**config.mk**
```make
export PLATFORM = asap7
export DESIGN_NAME = pipe_stage_em
export DESIGN_NICKNAME = d
export VERILOG_FILES = /design/src/rtl/pipe_pkg.sv /design/src/rtl/skid_buf_2.sv /design/src/rtl/pipe_stage_em.sv
export SDC_FILE = /design/constraint.sdc
export NUM_CORES = 1
export LEC_CHECK = 0
export BUFFER_PORTS_ARGS = -buffer_cell BUFx4_ASAP7_75t_R
export CORE_MARGIN = 0.75
export CORE_UTILIZATION = 35
export CORNER = WC
export DETAILED_ROUTE_END_ITERATION = 7
export PLACE_DENSITY_LB_ADDON = 0.08
export SYNTH_ARGS = -nofsm -noshare
export SYNTH_HDL_FRONTEND = slang
export SYNTH_SLANG_ARGS = --single-unit
```
**constraint.sdc**
```tcl
# times in ps, capacitances in fF
create_clock -name CLK -period 410 [get_ports CLK]
set_clock_uncertainty 10 [all_clocks]
set_input_delay 61.5 -clock CLK [delete_from_list [all_inputs] [get_ports CLK]]
set_output_delay 61.5 -clock CLK [all_outputs]
set_load 5 [all_outputs]
```
**src/rtl/pipe_pkg.sv**
```systemverilog
// Shared EX/MEM stage types: payload struct, skid-buffer state encoding.
// Latency: n/a (types and helpers only).
// Backpressure: n/a.
package pipe_pkg;

   localparam int EM_ADDR_W = 5;
   localparam int EM_DATA_W = 32;
   localparam int EM_F3_W   = 3;
   localparam int EM_OP_W   = 7;

   // Occupancy-named states: the state value doubles as the entry count.
   typedef enum logic [1:0] {
      EMPTY = 2'd0,
      ONE   = 2'd1,
      TWO   = 2'd2
   } em_state_t;

   // Everything EX hands to MEM for one instruction.
   typedef struct packed {
      logic                 reg_write;
      logic                 mem_write;
      logic                 mem_read;
      logic [1:0]           result_src;
      logic [EM_DATA_W-1:0] alu_result;
      logic [EM_DATA_W-1:0] write_data;
      logic [EM_DATA_W-1:0] pc_plus4;
      logic [EM_ADDR_W-1:0] rd;
      logic [EM_F3_W-1:0]   funct3;
      logic [EM_OP_W-1:0]   op;
   } em_payload_t;

   // Entries held in a given state.
   function automatic logic [1:0] occ_of(em_state_t s);
      case (s)
         ONE:     occ_of = 2'd1;
         TWO:     occ_of = 2'd2;
         default: occ_of = 2'd0;
      endcase
   endfunction

endpackage

```
**src/rtl/skid_buf_2.sv**
```systemverilog
// Generic two-entry skid buffer (main entry drives the output, skid absorbs one extra).
// Latency: 1 cycle from accept to output when empty, or when one entry is consumed alongside.
// Backpressure: in_rdy is a pure state decode (low only when both entries full); clr empties it.
module skid_buf_2
   import pipe_pkg::*;
#(
   parameter int W = 8
) (
   input  logic         clk,
   input  logic         rst_n,
   input  logic         clr,
   input  logic         in_vld,
   output logic         in_rdy,
   input  logic [W-1:0] in_dat,
   output logic         out_vld,
   input  logic         out_rdy,
   output logic [W-1:0] out_dat,
   output logic [1:0]   occ
);

   em_state_t    state;
   logic [W-1:0] main_q;
   logic [W-1:0] skid_q;
   logic         accept;
   logic         consume;

   assign in_rdy  = (state != TWO);
   assign out_vld = (state != EMPTY);
   assign occ     = occ_of(state);
   assign out_dat = main_q;
   assign accept  = in_vld & in_rdy;
   assign consume = out_vld & out_rdy;

   // Occupancy FSM; main is never cleared except by reset so data holds when empty.
   always_ff @(posedge clk or negedge rst_n) begin
      if (!rst_n) begin
         state  <= EMPTY;
         main_q <= '0;
         skid_q <= '0;
      end else if (clr) begin
         state <= EMPTY;
      end else begin
         case (state)
            EMPTY: begin
               if (accept) begin
                  main_q <= in_dat;
                  state  <= ONE;
               end
            end
            ONE: begin
               if (accept && consume) begin
                  main_q <= in_dat;
               end else if (accept) begin
                  skid_q <= in_dat;
                  state  <= TWO;
               end else if (consume) begin
                  state <= EMPTY;
               end
            end
            TWO: begin
               if (consume) begin
                  main_q <= skid_q;
                  state  <= ONE;
               end
            end
            default: state <= EMPTY;
         endcase
      end
   end

endmodule

```
**src/rtl/pipe_stage_em.sv**
```systemverilog
// EX/MEM pipeline register with a two-entry skid buffer, flush, and bubble gating of writes.
// Latency: 1 cycle EX accept to *M when empty or when MEM consumes in the same cycle.
// Backpressure: ReadyE drops only when both entries are held; never combinational on ReadyM.
module pipe_stage_em
   import pipe_pkg::*;
#(
   parameter int ADDRESS_WIDTH = 5,
   parameter int DATA_WIDTH    = 32,
   parameter int FUNCT3_WIDTH  = 3,
   parameter int OP_WIDTH      = 7
) (
   input  logic                     CLK,
   input  logic                     RST_N,
   input  logic                     FlushM,
   input  logic                     ValidE,
   output logic                     ReadyE,
   input  logic                     RegWriteE,
   input  logic                     MemWriteE,
   input  logic                     MemReadE,
   input  logic [1:0]               ResultSrcE,
   input  logic [DATA_WIDTH-1:0]    ALUResultE,
   input  logic [DATA_WIDTH-1:0]    WriteDataE,
   input  logic [DATA_WIDTH-1:0]    PCPlus4E,
   input  logic [ADDRESS_WIDTH-1:0] RdE,
   input  logic [FUNCT3_WIDTH-1:0]  funct3E,
   input  logic [OP_WIDTH-1:0]      opE,
   output logic                     ValidM,
   input  logic                     ReadyM,
   output logic                     RegWriteM,
   output logic                     MemWriteM,
   output logic                     MemReadM,
   output logic [1:0]               ResultSrcM,
   output logic [DATA_WIDTH-1:0]    ALUResultM,
   output logic [DATA_WIDTH-1:0]    WriteDataM,
   output logic [ADDRESS_WIDTH-1:0] RdM,
   output logic [DATA_WIDTH-1:0]    PCPlus4M,
   output logic [FUNCT3_WIDTH-1:0]  funct3M,
   output logic [OP_WIDTH-1:0]      opM,
   output logic [1:0]               OccM
);

   localparam int PW = $bits(em_payload_t);

   em_payload_t pay_in;
   em_payload_t pay_out;
   logic        buf_vld;

   // Pack the EX fields into the shared payload layout.
   always_comb begin
      pay_in            = '0;
      pay_in.reg_write  = RegWriteE;
      pay_in.mem_write  = MemWriteE;
      pay_in.mem_read   = MemReadE;
      pay_in.result_src = ResultSrcE;
      pay_in.alu_result = EM_DATA_W'(ALUResultE);
      pay_in.write_data = EM_DATA_W'(WriteDataE);
      pay_in.pc_plus4   = EM_DATA_W'(PCPlus4E);
      pay_in.rd         = EM_ADDR_W'(RdE);
      pay_in.funct3     = EM_F3_W'(funct3E);
      pay_in.op         = EM_OP_W'(opE);
   end

   // Flush clears occupancy at the edge, winning over any accept/consume that cycle.
   skid_buf_2 #(.W(PW)) u_skid (
      .clk     (CLK),
      .rst_n   (RST_N),
      .clr     (FlushM),
      .in_vld  (ValidE),
      .in_rdy  (ReadyE),
      .in_dat  (pay_in),
      .out_vld (buf_vld),
      .out_rdy (ReadyM),
      .out_dat (pay_out),
      .occ     (OccM)
   );

   assign ValidM = buf_vld;

   // Write-type controls are qualified by ValidM so a bubble can never write.
   assign RegWriteM = pay_out.reg_write & buf_vld;
   assign MemWriteM = pay_out.mem_write & buf_vld;
   assign MemReadM  = pay_out.mem_read  & buf_vld;

   // Data fields pass straight through and therefore hold while empty.
   assign ResultSrcM = pay_out.result_src;
   assign ALUResultM = DATA_WIDTH'(pay_out.alu_result);
   assign WriteDataM = DATA_WIDTH'(pay_out.write_data);
   assign PCPlus4M   = DATA_WIDTH'(pay_out.pc_plus4);
   assign RdM        = ADDRESS_WIDTH'(pay_out.rd);
   assign funct3M    = FUNCT3_WIDTH'(pay_out.funct3);
   assign opM        = OP_WIDTH'(pay_out.op);

endmodule

```
**asap7_excerpts/config.mk**
```make
# From asap7/config.mk (excerpt)
# The design's config.mk overrides what is set with ?=.
export DONT_USE_CELLS          = *x1p*_ASAP7* *xp*_ASAP7*
export DONT_USE_CELLS          += SDF* ICG*
export IO_PLACER_H             ?= M4
export IO_PLACER_V             ?= M5
export MIN_ROUTING_LAYER       ?= M2
export MIN_CLK_ROUTING_LAYER   ?= M4
export MAX_ROUTING_LAYER       ?= M7
```
**asap7_excerpts/tech.lef**
```lef
# From asap7/lef/asap7_tech_1x_201209.lef (excerpt)
LAYER M2
  TYPE ROUTING ;
  DIRECTION HORIZONTAL ;
  WIDTH 0.018 ;
  PITCH 0.045 0.036 ;
END M2
LAYER M3
  TYPE ROUTING ;
  DIRECTION VERTICAL ;
  PITCH 0.036 ;
  WIDTH 0.018 ;
END M3
LAYER M4
  TYPE ROUTING ;
  DIRECTION HORIZONTAL ;
  PITCH 0.048 ;
  WIDTH 0.024 ;
END M4
LAYER M5
  TYPE ROUTING ;
  DIRECTION VERTICAL ;
  PITCH 0.048 ;
  WIDTH 0.024 ;
END M5
LAYER M6
  TYPE ROUTING ;
  DIRECTION HORIZONTAL ;
  PITCH 0.064 ;
  WIDTH 0.032 ;
END M6
LAYER M7
  TYPE ROUTING ;
  DIRECTION VERTICAL ;
  PITCH 0.064 ;
  WIDTH 0.032 ;
  TYPE ROUTING ;
  DIRECTION VERTICAL ;
END M7
# From asap7/lef/asap7sc7p5t_28_R_1x_220121a.lef (excerpt)
SITE asap7sc7p5t
  CLASS CORE ;
  SIZE 0.054 BY 0.270 ;
END asap7sc7p5t
```
**asap7_excerpts/setRC.tcl**
```tcl
# From asap7/setRC.tcl (excerpt)
# kohm/um and fF/um, for estimates until the routed wires are extracted.
set_layer_rc -layer M2 -resistance 4.62311E-02 -capacitance 1.84542E-01
set_layer_rc -layer M3 -resistance 3.63251E-02 -capacitance 1.53955E-01
set_layer_rc -layer M4 -resistance 2.03083E-02 -capacitance 1.89434E-01
set_layer_rc -layer M5 -resistance 1.93005E-02 -capacitance 1.71593E-01
set_layer_rc -layer M6 -resistance 1.18619E-02 -capacitance 1.76146E-01
set_layer_rc -layer M7 -resistance 1.25311E-02 -capacitance 1.47030E-01
set_wire_rc -signal -resistance 3.23151E-02 -capacitance 1.73323E-01
set_wire_rc -clock -resistance 5.13971E-02 -capacitance 1.44549E-01
```
**asap7_excerpts/cells.lib**
```liberty
/* Parts of the Liberty data used for synthesis and timing (excerpt, values as in the source). It
   holds, for a selection of cell families, the type with the most instances after synthesis of the
   first run. Some cells of the worst setup path after layout of the first run are included. Delay
   tables are given for some arcs of that path. Units and nominal conditions, the same in each file,
   are given once. Other cells, attributes and tables are omitted. */
/* asap7/lib/NLDM/asap7sc7p5t_AO_RVT_SS_nldm_211120.lib.gz */
library (asap7sc7p5t_AO_RVT_SS_nldm_211120) {
  delay_model : table_lookup;
  capacitive_load_unit (1,ff);
  leakage_power_unit : "1pW";
  time_unit : "1ps";
  voltage_unit : "1V";
  nom_temperature : 100;
  nom_voltage : 0.63;
  operating_conditions (PVT_0P63V_100C) {
    process : 1;
    temperature : 100;
    voltage : 0.63;
  }
  cell (AO21x1_ASAP7_75t_R) {
    area : 0.08748;
    leakage_power () {
      value : 1595.57;
    }
    pin (Y) {
      direction : output;
      function : "(A1 * A2) + (B)";
      max_capacitance : 46.08;
    }
    pin (A1) {
      direction : input;
      capacitance : 0.514506;
    }
    pin (A2) {
      direction : input;
      capacitance : 0.528252;
    }
    pin (B) {
      direction : input;
      capacitance : 0.529141;
    }
  }
}
/* asap7/lib/NLDM/asap7sc7p5t_INVBUF_RVT_SS_nldm_220122.lib.gz */
library (asap7sc7p5t_INVBUF_RVT_SS_nldm_211120) {
  lu_table_template (delay_template_7x7_x1) {
    variable_1 : input_net_transition;
    variable_2 : total_output_net_capacitance;
  }
  cell (BUFx2_ASAP7_75t_R) {
    area : 0.0729;
    leakage_power () {
      value : 1885.9;
    }
    pin (Y) {
      direction : output;
      function : "A";
      max_capacitance : 92.16;
    }
    pin (A) {
      direction : input;
      capacitance : 0.5065;
    }
  }
  cell (INVx2_ASAP7_75t_R) {
    area : 0.05832;
    pin (Y) {
      direction : output;
      function : "!A";
      max_capacitance : 92.16;
      timing () {
        related_pin : "A";
        timing_sense : negative_unate;
        timing_type : combinational;
        cell_rise (delay_template_7x7_x1) {
          index_1 ("5, 10, 20, 40, 80, 160, 320");
          index_2 ("1.44, 2.88, 5.76, 11.52, 23.04, 46.08, 92.16");
          values ( \
            "9.24584, 13.9292, 23.2217, 41.7422, 78.5059, 152.194, 299.513", \
            "10.9434, 15.7006, 24.985, 43.476, 80.2601, 153.899, 301.223", \
            "14.43, 19.3887, 28.6687, 47.0249, 83.9176, 157.628, 304.745", \
            "19.1038, 26.0429, 36.1645, 54.5015, 91.3986, 164.954, 312.827", \
            "25.2373, 34.8508, 49.1032, 69.9361, 106.631, 179.957, 326.987", \
            "33.0349, 46.119, 65.9546, 95.3076, 137.415, 210.504, 357.275", \
            "42.7588, 60.8245, 88.3944, 128.872, 187.182, 271.311, 419" \
          );
        }
      }
    }
    pin (A) {
      direction : input;
      capacitance : 1.10936;
    }
  }
}
/* asap7/lib/NLDM/asap7sc7p5t_SEQ_RVT_SS_nldm_220123.lib */
library (asap7sc7p5t_SEQ_RVT_SS_nldm_220123) {
  cell (DFFASRHQNx1_ASAP7_75t_R) {
    area : 0.37908;
    leakage_power () {
      value : 4004.39;
    }
    pin (QN) {
      direction : output;
      function : "IQN";
      max_capacitance : 46.08;
    }
    pin (CLK) {
      direction : input;
      capacitance : 0.433982;
    }
    pin (D) {
      direction : input;
      capacitance : 0.527811;
    }
    pin (RESETN) {
      direction : input;
      capacitance : 0.704025;
    }
    pin (SETN) {
      direction : input;
      capacitance : 1.02641;
    }
    ff (IQN,IQNN) {
      clear : "!SETN";
      clocked_on : "CLK";
      next_state : "!D";
      preset : "!RESETN";
    }
  }
}
/* asap7/lib/NLDM/asap7sc7p5t_SIMPLE_RVT_SS_nldm_211120.lib.gz */
library (asap7sc7p5t_SIMPLE_RVT_SS_nldm_211120) {
  lu_table_template (delay_template_7x7_x1) {
    variable_1 : input_net_transition;
    variable_2 : total_output_net_capacitance;
  }
  cell (AND4x1_ASAP7_75t_R) {
    area : 0.10206;
    leakage_power () {
      value : 1383.4;
    }
    pin (Y) {
      direction : output;
      function : "(A * B * C * D)";
      max_capacitance : 46.08;
    }
    pin (A) {
      direction : input;
      capacitance : 0.553061;
    }
    pin (B) {
      direction : input;
      capacitance : 0.510941;
    }
    pin (C) {
      direction : input;
      capacitance : 0.507309;
    }
    pin (D) {
      direction : input;
      capacitance : 0.526481;
    }
  }
  cell (NAND2x2_ASAP7_75t_R) {
    area : 0.1458;
    pin (Y) {
      direction : output;
      function : "(!A) + (!B)";
      max_capacitance : 92.16;
      timing () {
        related_pin : "A";
        timing_sense : negative_unate;
        timing_type : combinational;
        cell_fall (delay_template_7x7_x1) {
          index_1 ("5, 10, 20, 40, 80, 160, 320");
          index_2 ("1.44, 2.88, 5.76, 11.52, 23.04, 46.08, 92.16");
          values ( \
            "10.3415, 13.5526, 19.9068, 32.5684, 57.8517, 108.4, 209.45", \
            "11.9197, 15.1628, 21.5337, 34.2076, 59.4961, 110.036, 211.097", \
            "14.4931, 17.9546, 24.353, 37.0428, 62.3355, 112.922, 213.964", \
            "18.0877, 22.2711, 29.5477, 42.3954, 67.8108, 118.334, 219.322", \
            "22.9801, 28.4405, 37.457, 52.4143, 78.4408, 128.846, 230.238", \
            "28.4768, 36.2858, 48.2691, 67.5637, 97.9815, 150.687, 251.594", \
            "33.2281, 44.5056, 62.0532, 88.3491, 127.489, 189.417, 294.918" \
          );
        }
      }
    }
    pin (A) {
      direction : input;
      capacitance : 1.79122;
    }
    pin (B) {
      direction : input;
      capacitance : 1.91095;
    }
  }
  cell (NOR2x1_ASAP7_75t_R) {
    area : 0.08748;
    leakage_power () {
      value : 1352.53;
    }
    pin (Y) {
      direction : output;
      function : "(!A * !B)";
      max_capacitance : 46.08;
    }
    pin (A) {
      direction : input;
      capacitance : 0.940205;
    }
    pin (B) {
      direction : input;
      capacitance : 0.955654;
    }
  }
}
```
# --- The excerpt's cells in the synthesized netlist of the first run ---
synth_cell_usage:
  columns: ["lib_cell", "n", "area_um2"]
  rows:
  - ["DFFASRHQNx1", 234, 88.705]
  - ["BUFx2", 200, 14.580]
  - ["NOR2x1", 120, 10.498]
  - ["AO21x1", 119, 10.410]
  - ["AND4x1", 117, 11.941]
  - ["NAND2x2", 1, 0.146]
  - ["INVx2", 1, 0.058]
  - ["other types (14)", 507, 47.283]
  - ["all cells", 1299, 183.621]

# --- Worst setup path after layout of the first run, arc by arc ---
# With extracted wires. A load is pins plus wire; the timer also models wire resistance, so a delay can differ from the table's value at that load.
layout_path_start:
  kind: "register to register"
  launch_clk_at_ps: 118.6
layout_arcs:
  columns: ["lib_cell", "arc", "edges", "input_wire_delay_ps", "in_slew_ps", "fanout", "load_cap_fF", "arc_delay_ps"]
  rows:
  - ["DFFASRHQNx1", "CLK to QN", "rise to fall", 0.0, 21.4, 4, 2.61, 107.2]
  - ["BUFx3", "A to Y", "fall to fall", 0.2, 57.7, 2, 1.76, 42.5]
  - ["INVx2", "A to Y", "fall to rise", 0.1, 15.1, 2, 1.93, 14.3]
  - ["BUFx2", "A to Y", "rise to rise", 0.1, 18.0, 1, 0.58, 26.0]
  - ["BUFx2", "A to Y", "rise to rise", 0.0, 10.8, 1, 0.64, 23.6]
  - ["AO21x2", "A1 to Y", "rise to rise", 0.1, 11.1, 4, 6.78, 49.6]
  - ["NAND2x2", "A to Y", "rise to fall", 1.1, 57.1, 3, 4.71, 29.9]
  - ["BUFx6f", "A to Y", "fall to fall", 0.3, 33.8, 5, 11.25, 41.1]
  - ["BUFx12f", "A to Y", "fall to fall", 1.5, 28.7, 19, 22.06, 38.1]
  - ["AOI21x1", "A2 to Y", "fall to rise", 6.8, 37.3, 1, 0.64, 21.7]
layout_path_end:
  arrival_ps: 522.8
  required_ps: 486.8
  setup_slack_ps: -36.0

==> results.py, run 1 <==
metrics = {
    "worst_setup_path": {
        "cp_common_cell": "BUFx2",
        "timing.critical_path.to_type": "register",
        "path_cells": "BUFx3 -> INVx2 -> BUFx2 -> BUFx2 -> AO21x2 -> NAND2x2 -> BUFx6f -> BUFx12f -> AOI21x1",
        "crit_required_ps": 487,
        "cpPeakStageDelay_ps": 107,
        "critPathMaxFanout": 19,
        "rrSetupSlack_ps": -36,
        "start_kind": "register",
        "criticalPathCategory": "reg2reg",
        "worst_path_max_delay_cell": "DFFASRHQNx1",
        "r2r_cells": 9,
        "cp_data_arrival_time_ps": 523,
    },
    "timing": {
        "fin_crit_sh_pct": 109,
        "drv_slew": 0,
        "rsz0062_at_grt": "yes",
        "maxSlewHeadroom_pct": 45.3,
        "final-setup-viol-count": 190,
        "worst_pin_slew_ps": 175,
        "post-route-min-period_ps": 446,
        "fmax_mhz": 2240,
        "finalHoldViolCount": 0,
        "fin_hold_ws_ps": 5.43,
        "fin_ws_ps": -36.0,
    },
    "floorplan": {
        "initial_utilization_pct": 35.4,
        "die_y_um": 24.4,
        "ioPinCount": 241,
        "coreArea_um2": 519,
        "die_area_um2": 596,
        "dieWidth_um": 24.4,
        "rows": 84,
    },
    "clocking": {
        "cts_buffers": 16,
        "cts_buffer_depth": 3,
        "root_buffer": "BUFx8",
        "htreeDepth": 1,
        "cts_tree": "built",
        "cts_num_sinks": 234,
        "path_clk_slew_ps": 23,
        "clkLatencyLatePin_ps": 120,
    },
    "place": {
        "port_buffers": 240,
        "dpl-instance-area_um2": 214,
        "dp_hpwl_mm": 2.97,
        "finalWeightedCongestion": 0.540,
        "place_ws_ps": -12.5,
    },
    "logic_synthesis": {
        "ys_seq_area_share_pct": 48.3,
        "synth.avg_cell_area_um2": 0.141,
        "synthDistinctLibCells": 21,
        "ys_warn_count": 1,
        "syn_area_um2": 184,
        "ys_ff_latch": 234,
        "syn_inst": 1299,
    },
    "cells_and_area": {
        "multi_input_area_um2": 72.4,
        "fillers": 2718,
        "fin_area_um2": 256,
        "regArea_um2": 88.7,
        "final_cell_mix": "BUFx2 (243), DFFASRHQNx1 (234), TIEHIx1 (234), BUFx4 (233), AO21x1 (118)",
        "area_growth_pct": 39.4,
        "drive_gt1_share_pct": 34.2,
        "final_common_cell": "BUFx2",
        "diodes": 0,
        "nNetsFinal": 2045,
        "fin_util_pct": 49.3,
    },
    "route": {
        "wl_m2_mm": 1.99,
        "dr.pass1.iters": 3,
        "drtIter0Drc": 304,
        "routed-wl-m4_um": 344,
        "via_count": 14282,
        "wl_m3_mm": 2.34,
        "wl_per_cell_um": 2.29,
        "drc": 0,
        "ant_nets": 0,
        "vias_per_cell": 6.79,
        "drt-total-wl_mm": 4.80,
    },
    "flow_run": {
        "drv_cap": 0,
    },
    "power_and_ir_drop": {
        "p_leak_nw": 2990,
        "power.density_nw_per_um2": 6990,
        "vdd_drop_max_uv": 2870,
        "finalPower_mw": 1.79,
    },
    "global_routing": {
        "grt_usage_pct": 9.20,
        "grt_max_degree": 66,
        "grt_pass1_wl_mm": 7.09,
        "grt.overflow.total": 0,
        "grt_pass1_vias": 13090,
    },
    "hold_path": {
        "hold_depth": 3,
        "hp-class": "in2reg",
    },
    "outcome": {
        "failed_checks": "negative setup slack",
        "status": "finished, violations left",
    },
}
==> cells in the mapped netlist <==
library cell / instances / area, µm²
BUFx2: 200 / 14.6
AND3x1: 1 / 0.0875
NOR2x1: 120 / 10.5
NAND2x1: 3 / 0.262
BUFx12f: 4 / 1.05
BUFx6f: 9 / 1.31
NAND2x2: 1 / 0.146
OR3x1: 117 / 10.2
AOI21x1: 117 / 13.6
DFFASRHQNx1: 234 / 88.7
OA211x2: 1 / 0.117
BUFx3: 15 / 1.31
AND4x1: 117 / 11.9
AO21x1: 119 / 10.4
INVx2: 1 / 0.0583
AND2x2: 4 / 0.350
OAI21x1: 116 / 13.5
OA21x2: 1 / 0.102
INVx1: 117 / 5.12
BUFx4f: 1 / 0.117
TIEHIx1: 1 / 0.0437
==> where the power goes <==
| part | internal [mW] | switching (mW) | total, mW | leakage, nW |
|---|---|---|---|---|
| Combinational | 0.300 | 0.291 | 0.593 | 2260 |
| Sequential | 0.661 | 0.0997 | 0.762 | 598 |
| Clock | 0.243 | 0.191 | 0.434 | 132 |
| Total | 1.20 | 0.582 | 1.79 | 2990 |
==> logic make-up (layout without fill, tap and decap cells) <==
| kind of cell | count (synthesis) | in the layout | share of synthesized area [%] |
|---|---|---|---|
| other | 1 | 234 | 0.0238 |
| AND/OR/NAND/NOR | 363 | 363 | 18.3 |
| AO/OA/AOI/OAI | 354 | 354 | 20.6 |
| flip-flops | 234 | 234 | 48.3 |
| buffers and inverters | 347 | 749 | 12.8 |
==> sequential cells by signal (all words and copies together) (netlist names) <==
signal / cells
u_skid.out_dat: 116
u_skid.skid_q: 116
u_skid.state: 2
==> critical path, delay by kind of cell (launching register included) <==
family,cells,cell delay [ps]
simple gates,1,30
compound gates,2,71
flops,1,107
buf+inv,6,186
==> cell type report <==
class	instances	area share (%)
clock buffers	25	2.40
inverters	118	2.08
tie cells	234	4.00
flip-flops and latches	234	34.6
clock inverters	3	0.0854
multi-input cells	717	28.3
repair buffers	603	26.6
well taps	168	1.91
==> routing by layer <==
metal	up-vias	global-route usage (%)	share of wire, %
M1	5280	-	-
M2	8126	23.1	41
M3	717	18.3	49
M4	159	1.59	7.2
M5	0	1.91	2.8
M6	0	0	0
M7	-	0	0
==> worst paths after layout <==
path                                                    to                           start
max reg2reg                u_skid.out_dat[100]$_DFFE_PN0P_     u_skid.state[1]$_DFFE_PN0P_
max                        u_skid.out_dat[100]$_DFFE_PN0P_     u_skid.state[1]$_DFFE_PN0P_
max in group asynchronous    u_skid.skid_q[31]$_DFFE_PN0P_                           RST_N
min reg2reg                 u_skid.out_dat[14]$_DFFE_PN0P_  u_skid.out_dat[14]$_DFFE_PN0P_
min                          u_skid.skid_q[92]$_DFFE_PN0P_                  ALUResultE[13]
min in group asynchronous    u_skid.skid_q[28]$_DFFE_PN0P_                           RST_N
==> per-stage QoR <==
step | std cells | setup TNS, ps
after detailed placement | 1791 | -925
after floorplan | 1532 | 0
after global routing | 2102 | -6806
final | 2102 | -4131
after CTS | 2048 | -335
after global placement | 1791 | -234
==> timing repair <==
action	in CTS	in global routing
cloned	5	30
endpoints found under the hold margin	177	13
pin swaps	24	23
hold buffers	210	13
setup endpoints to repair	228	231
setup buffers	14	12
(Power assumes the default switching activity.)
==> run 2, diff against run 1 <==
SKIP_CTS_REPAIR_TIMING = 1   (was default)
==> results.py, run 2 (synthesized netlist as in run 1, its figures left out) <==
metrics = {
    "global_routing": {
        "grt_usage_pct": 8.53,
        "grt_max_degree": 67,
        "grt.overflow.total": 0,
        "grt_pass1_vias": 11719,
        "grt_pass1_wl_mm": 6.55,
    },
    "worst_setup_path": {
        "cp_data_arrival_time_ps": 373,
        "crit_end": "OccM[1]",
        "r2r-end": "u_skid.skid_q[21]$_DFFE_PN0P_",
        "rrSetupSlack_ps": -28,
        "criticalPathCategory": "reg2out",
        "critPathMaxFanout": 4,
        "cp-startpoint": "u_skid.state[1]$_DFFE_PN0P_",
        "worst_path_max_delay_cell": "DFFASRHQNx1",
        "r2r_cells": 8,
        "crit_family": "buffers and inverters",
        "path_buf_inv": 5,
        "start_kind": "register",
        "worst_r2r_startpoint": "u_skid.state[1]$_DFFE_PN0P_",
        "crit_required_ps": 339,
        "path_cells": "BUFx3 -> INVx2 -> BUFx6f -> NAND2x2 -> INVx2 -> BUFx6f",
        "timing.critical_path.to_type": "output pin",
        "cp.depth": 6,
        "cpPeakStageDelay_ps": 107,
    },
    "route": {
        "routed-wl-m4_um": 312,
        "highest_layer": "M5",
        "wl_m3_mm": 2.21,
        "via_count": 14014,
        "vias_per_cell": 6.73,
        "drt-total-wl_mm": 4.60,
        "wl_per_cell_um": 2.21,
        "wl_m2_mm": 1.95,
        "drtIter0Drc": 280,
        "drc": 0,
        "ant_nets": 0,
        "dr.pass1.iters": 3,
    },
    "timing": {
        "post-route-min-period_ps": 445,
        "fmax_mhz": 2250,
        "maxSlewHeadroom_pct": 41.6,
        "fin_crit_sh_pct": 108,
        "final-setup-viol-count": 216,
        "drv_slew": 0,
        "finalHoldViolCount": 0,
        "worst_pin_slew_ps": 187,
        "fin_ws_ps": -34.7,
        "rsz0062_at_grt": "yes",
    },
    "cells_and_area": {
        "diodes": 0,
        "nNetsFinal": 2024,
        "drive_gt1_share_pct": 32.9,
        "area_growth_pct": 36.0,
        "final_common_cell": "BUFx2",
        "instances_no_fill": 2081,
        "fin_util_pct": 48.1,
        "fillers": 2739,
        "final_cell_mix": "BUFx2 (239), DFFASRHQNx1 (234), TIEHIx1 (234), BUFx4 (233), AO21x1 (118)",
    },
    "clocking": {
        "cts_buffers": 16,
        "cts_num_sinks": 234,
        "cts_tree": "built",
        "htreeDepth": 1,
        "root_buffer": "BUFx8",
        "path_clk_slew_ps": 22,
        "clkLatencyLatePin_ps": 120,
        "cts_buffer_depth": 3,
    },
    "power_and_ir_drop": {
        "vdd_drop_max_uv": 2350,
        "power.density_nw_per_um2": 7050,
        "p_leak_nw": 2870,
    },
    "flow_run": {
        "drv_cap": 0,
    },
    "place": {
        "dp.cells": 1791,
        "port_buffers": 240,
        "finalWeightedCongestion": 0.540,
        "dp_hpwl_mm": 2.97,
        "place_ws_ps": -12.5,
    },
    "floorplan": {
        "ioPinCount": 241,
        "initial_utilization_pct": 35.4,
        "coreArea_um2": 519,
        "die_area_um2": 596,
        "die_y_um": 24.4,
        "rows": 84,
        "dieWidth_um": 24.4,
    },
    "hold_path": {
        "hp-class": "in2reg",
    },
    "outcome": {
        "failed_checks": "negative setup slack",
        "status": "finished, violations left",
    },
}
==> run 2: cell count changes in the layout (fill, tap and decap cells not counted), sizes merged <==
cell  before  now
BUF      628  607
==> run 2: final cells by class <==
class                           instances  area, µm²  area share (%)
Multi-Input combinational cell        717       71.8            28.7
Tap cell                              168       4.90            1.96
Sequential cell                       234       88.7            35.5
Timing Repair Buffer                  582       62.4            25.0
Clock buffer                           25       6.14            2.46
Clock inverter                          3      0.219          0.0876
Inverter                              118       5.32            2.13
Tie cell                              234       10.2            4.10
==> run 2: worst min-delay path by stage <==
stage             startpoint                              end  cells past startpoint
2_1_floorplan          RST_N    u_skid.out_dat[0]$_DFFE_PN0P_                      0
3_3_place_gp           RST_N  u_skid.out_dat[100]$_DFFE_PN0P_                      1
3_5_place_dp           RST_N  u_skid.out_dat[100]$_DFFE_PN0P_                      1
4_1_cts                RST_N  u_skid.out_dat[100]$_DFFE_PN0P_                      1
5_1_grt           funct3E[0]     u_skid.skid_q[7]$_DFFE_PN0P_                      3
6_report       WriteDataE[7]    u_skid.skid_q[54]$_DFFE_PN0P_                      3
==> run 2: tightest hold or removal path: stages <==
cell    delay, ps
BUFx2          23
BUFx4          40
AO21x1         32
==> run 2: power by group <==
part | internal [mW] | leakage (nW) | switching, mW | total [mW]
registers | 0.661 | 598 | 0.0969 | 0.759
logic | 0.280 | 2140 | 0.286 | 0.568
clock network | 0.243 | 132 | 0.191 | 0.434
total | 1.18 | 2870 | 0.574 | 1.76
==> run 2: through the flow <==
step                area, µm²  total power, mW  setup TNS [ps]  hold WS [ps]
floorplan                 194             1.16               0          23.3
global placement          214             1.28            -234          73.3
detailed placement        214             1.29            -925          71.6
CTS                       220             1.72           -2689         -62.4
global route              250             1.82           -5445        -0.375
finish                    250             1.76           -2579          4.76
==> run 2: layer usage <==
layer	GRT usage [%]	up-vias
M6	0	0
M5	1.86	0
M2	21.4	7941
M4	1.87	150
M1	-	5238
M7	0	-
M3	16.6	685
==> run 3, diff against run 2 <==
PLACE_DENSITY = 0.69   (was default)
PLACE_DENSITY_LB_ADDON = default   (was 0.08)
==> results.py, run 3 (synthesized netlist as in run 1, its figures left out) <==
metrics = {
    "timing": {
        "maxSlewHeadroom_pct": 52.1,
        "worst_pin_slew_ps": 153,
        "finalHoldViolCount": 0,
        "fin_crit_sh_pct": 114,
        "final-setup-viol-count": 193,
        "post-route-min-period_ps": 468,
        "drv_slew": 0,
        "fin_setup_tns_ps": -5075,
        "rsz0062_at_grt": "yes",
        "fin_ws_ps": -58.1,
        "fmax_mhz": 2140,
    },
    "route": {
        "drtIter0Drc": 260,
        "wl_m2_mm": 1.66,
        "dr.pass1.iters": 3,
        "wl_m3_mm": 2.32,
        "drt-total-wl_mm": 4.56,
        "via_count": 14403,
        "wl_per_cell_um": 2.17,
        "highest_layer": "M5",
        "ant_nets": 0,
        "routed-wl-m4_um": 450,
        "vias_per_cell": 6.85,
        "drc": 0,
    },
    "worst_setup_path": {
        "worst_r2r_startpoint": "u_skid.state[1]$_DFFE_PN0P_",
        "critPathMaxFanout": 4,
        "criticalPathCategory": "reg2out",
        "crit_required_ps": 339,
        "cp_data_arrival_time_ps": 397,
        "start_kind": "register",
        "r2r_cells": 10,
        "timing.critical_path.to_type": "output pin",
        "r2r-end": "u_skid.out_dat[37]$_DFFE_PN0P_",
        "rrSetupSlack_ps": -50,
    },
    "floorplan": {
        "ioPinCount": 241,
        "dieWidth_um": 24.4,
        "initial_utilization_pct": 35.4,
        "rows": 84,
        "die_area_um2": 596,
        "die_y_um": 24.4,
        "coreArea_um2": 519,
    },
    "power_and_ir_drop": {
        "vdd_drop_max_uv": 2900,
        "power.density_nw_per_um2": 6830,
        "finalPower_mw": 1.74,
        "p_leak_nw": 2960,
    },
    "hold_path": {
        "hold_depth": 3,
        "hp-class": "in2reg",
        "holdPathEnd": "u_skid.skid_q[56]$_DFFE_PN0P_",
        "min-delay-start": "WriteDataE[9]",
    },
    "clocking": {
        "htreeDepth": 1,
        "path_clk_slew_ps": 25,
        "cts_tree": "built",
        "root_buffer": "BUFx8",
        "cts_num_sinks": 234,
        "clkLatencyLatePin_ps": 119,
        "cts_buffer_depth": 3,
        "cts_buffers": 15,
    },
    "cells_and_area": {
        "final_cell_mix": "DFFASRHQNx1 (234), TIEHIx1 (234), BUFx4 (232), BUFx2 (227), AO21x1 (118)",
        "fin_util_pct": 49.2,
        "drive_gt1_share_pct": 34.4,
        "area_growth_pct": 39.1,
        "fin_area_um2": 255,
        "nNetsFinal": 2050,
        "diodes": 0,
    },
    "outcome": {
        "failed_checks": "negative setup slack",
        "status": "finished, violations left",
    },
    "flow_run": {
        "drv_cap": 0,
    },
    "place": {
        "finalWeightedCongestion": 0.541,
        "dpl-instance-area_um2": 215,
        "port_buffers": 240,
        "dp_hpwl_mm": 2.87,
    },
    "global_routing": {
        "grt_pass1_wl_mm": 6.22,
        "grt.overflow.total": 0,
        "grt_pass1_vias": 11857,
        "grt_usage_pct": 8.00,
        "grt_max_degree": 66,
    },
}
[run 3: cell types whose count changed in the layout (fill, tap and decap cells not counted), sizes merged]
cell | previous run | this run
BUF | 607 | 627
INV | 121 | 123
[run 3: layout make-up]
type,count,area [µm²]
tap,168,4.90
sequential,234,88.7
clock inverter,5,0.423
tie,234,10.2
fill,2322,264
multi-input combinational,717,72.6
timing repair buffer,609,68.4
inverter,118,5.34
clock buffer,18,4.83
[run 3: through the flow]
step / cells / hold slack (ps) / worst slack [ps]
2_1_floorplan: 1532 / 23.3 / 2.49
3_3_place_gp: 1802 / 72.2 / 10.4
5_1_grt: 2103 / -1.62 / -70.7
4_1_cts: 1825 / -59.9 / -96.1
6_report: 2103 / 4.18 / -58.1
3_5_place_dp: 1802 / 72.5 / 2.54
[run 3: critical path: stages, from the launching register on]
cell         delay, ps
DFFASRHQNx1        111
BUFx6f              45
BUFx6f              27
AND2x4              39
NOR2x2              21
BUFx6f              32
[run 3: power breakdown]
group	internal (mW)	switching, mW	total (mW)
Combinational	0.303	0.291	0.596
Sequential	0.661	0.104	0.765
Clock	0.197	0.186	0.383
Total	1.16	0.580	1.74
[run 3: metal layers]
| metal | GRT usage (%) | up-vias |
|---|---|---|
| M7 | 0 | - |
| M6 | 0 | 0 |
| M5 | 1.78 | 0 |
| M4 | 1.81 | 165 |
| M3 | 16.1 | 978 |
| M2 | 19.3 | 7974 |
| M1 | - | 5286 |
[run 3: worst max path at each step]
| stage | start | end | depth (start not counted) |
|---|---|---|---|
| after floorplan | u_skid.state[1]$_DFFE_PN0P_ | u_skid.out_dat[113]$_DFFE_PN0P_ | 8 |
| after global placement | u_skid.state[0]$_DFFE_PN0P_ | u_skid.skid_q[72]$_DFFE_PN0P_ | 6 |
| after detailed placement | u_skid.state[0]$_DFFE_PN0P_ | u_skid.skid_q[72]$_DFFE_PN0P_ | 6 |
| after CTS | u_skid.state[1]$_DFFE_PN0P_ | MemWriteM | 5 |
| after global routing | u_skid.state[0]$_DFFE_PN0P_ | MemWriteM | 5 |
| final | u_skid.state[0]$_DFFE_PN0P_ | MemWriteM | 5 |
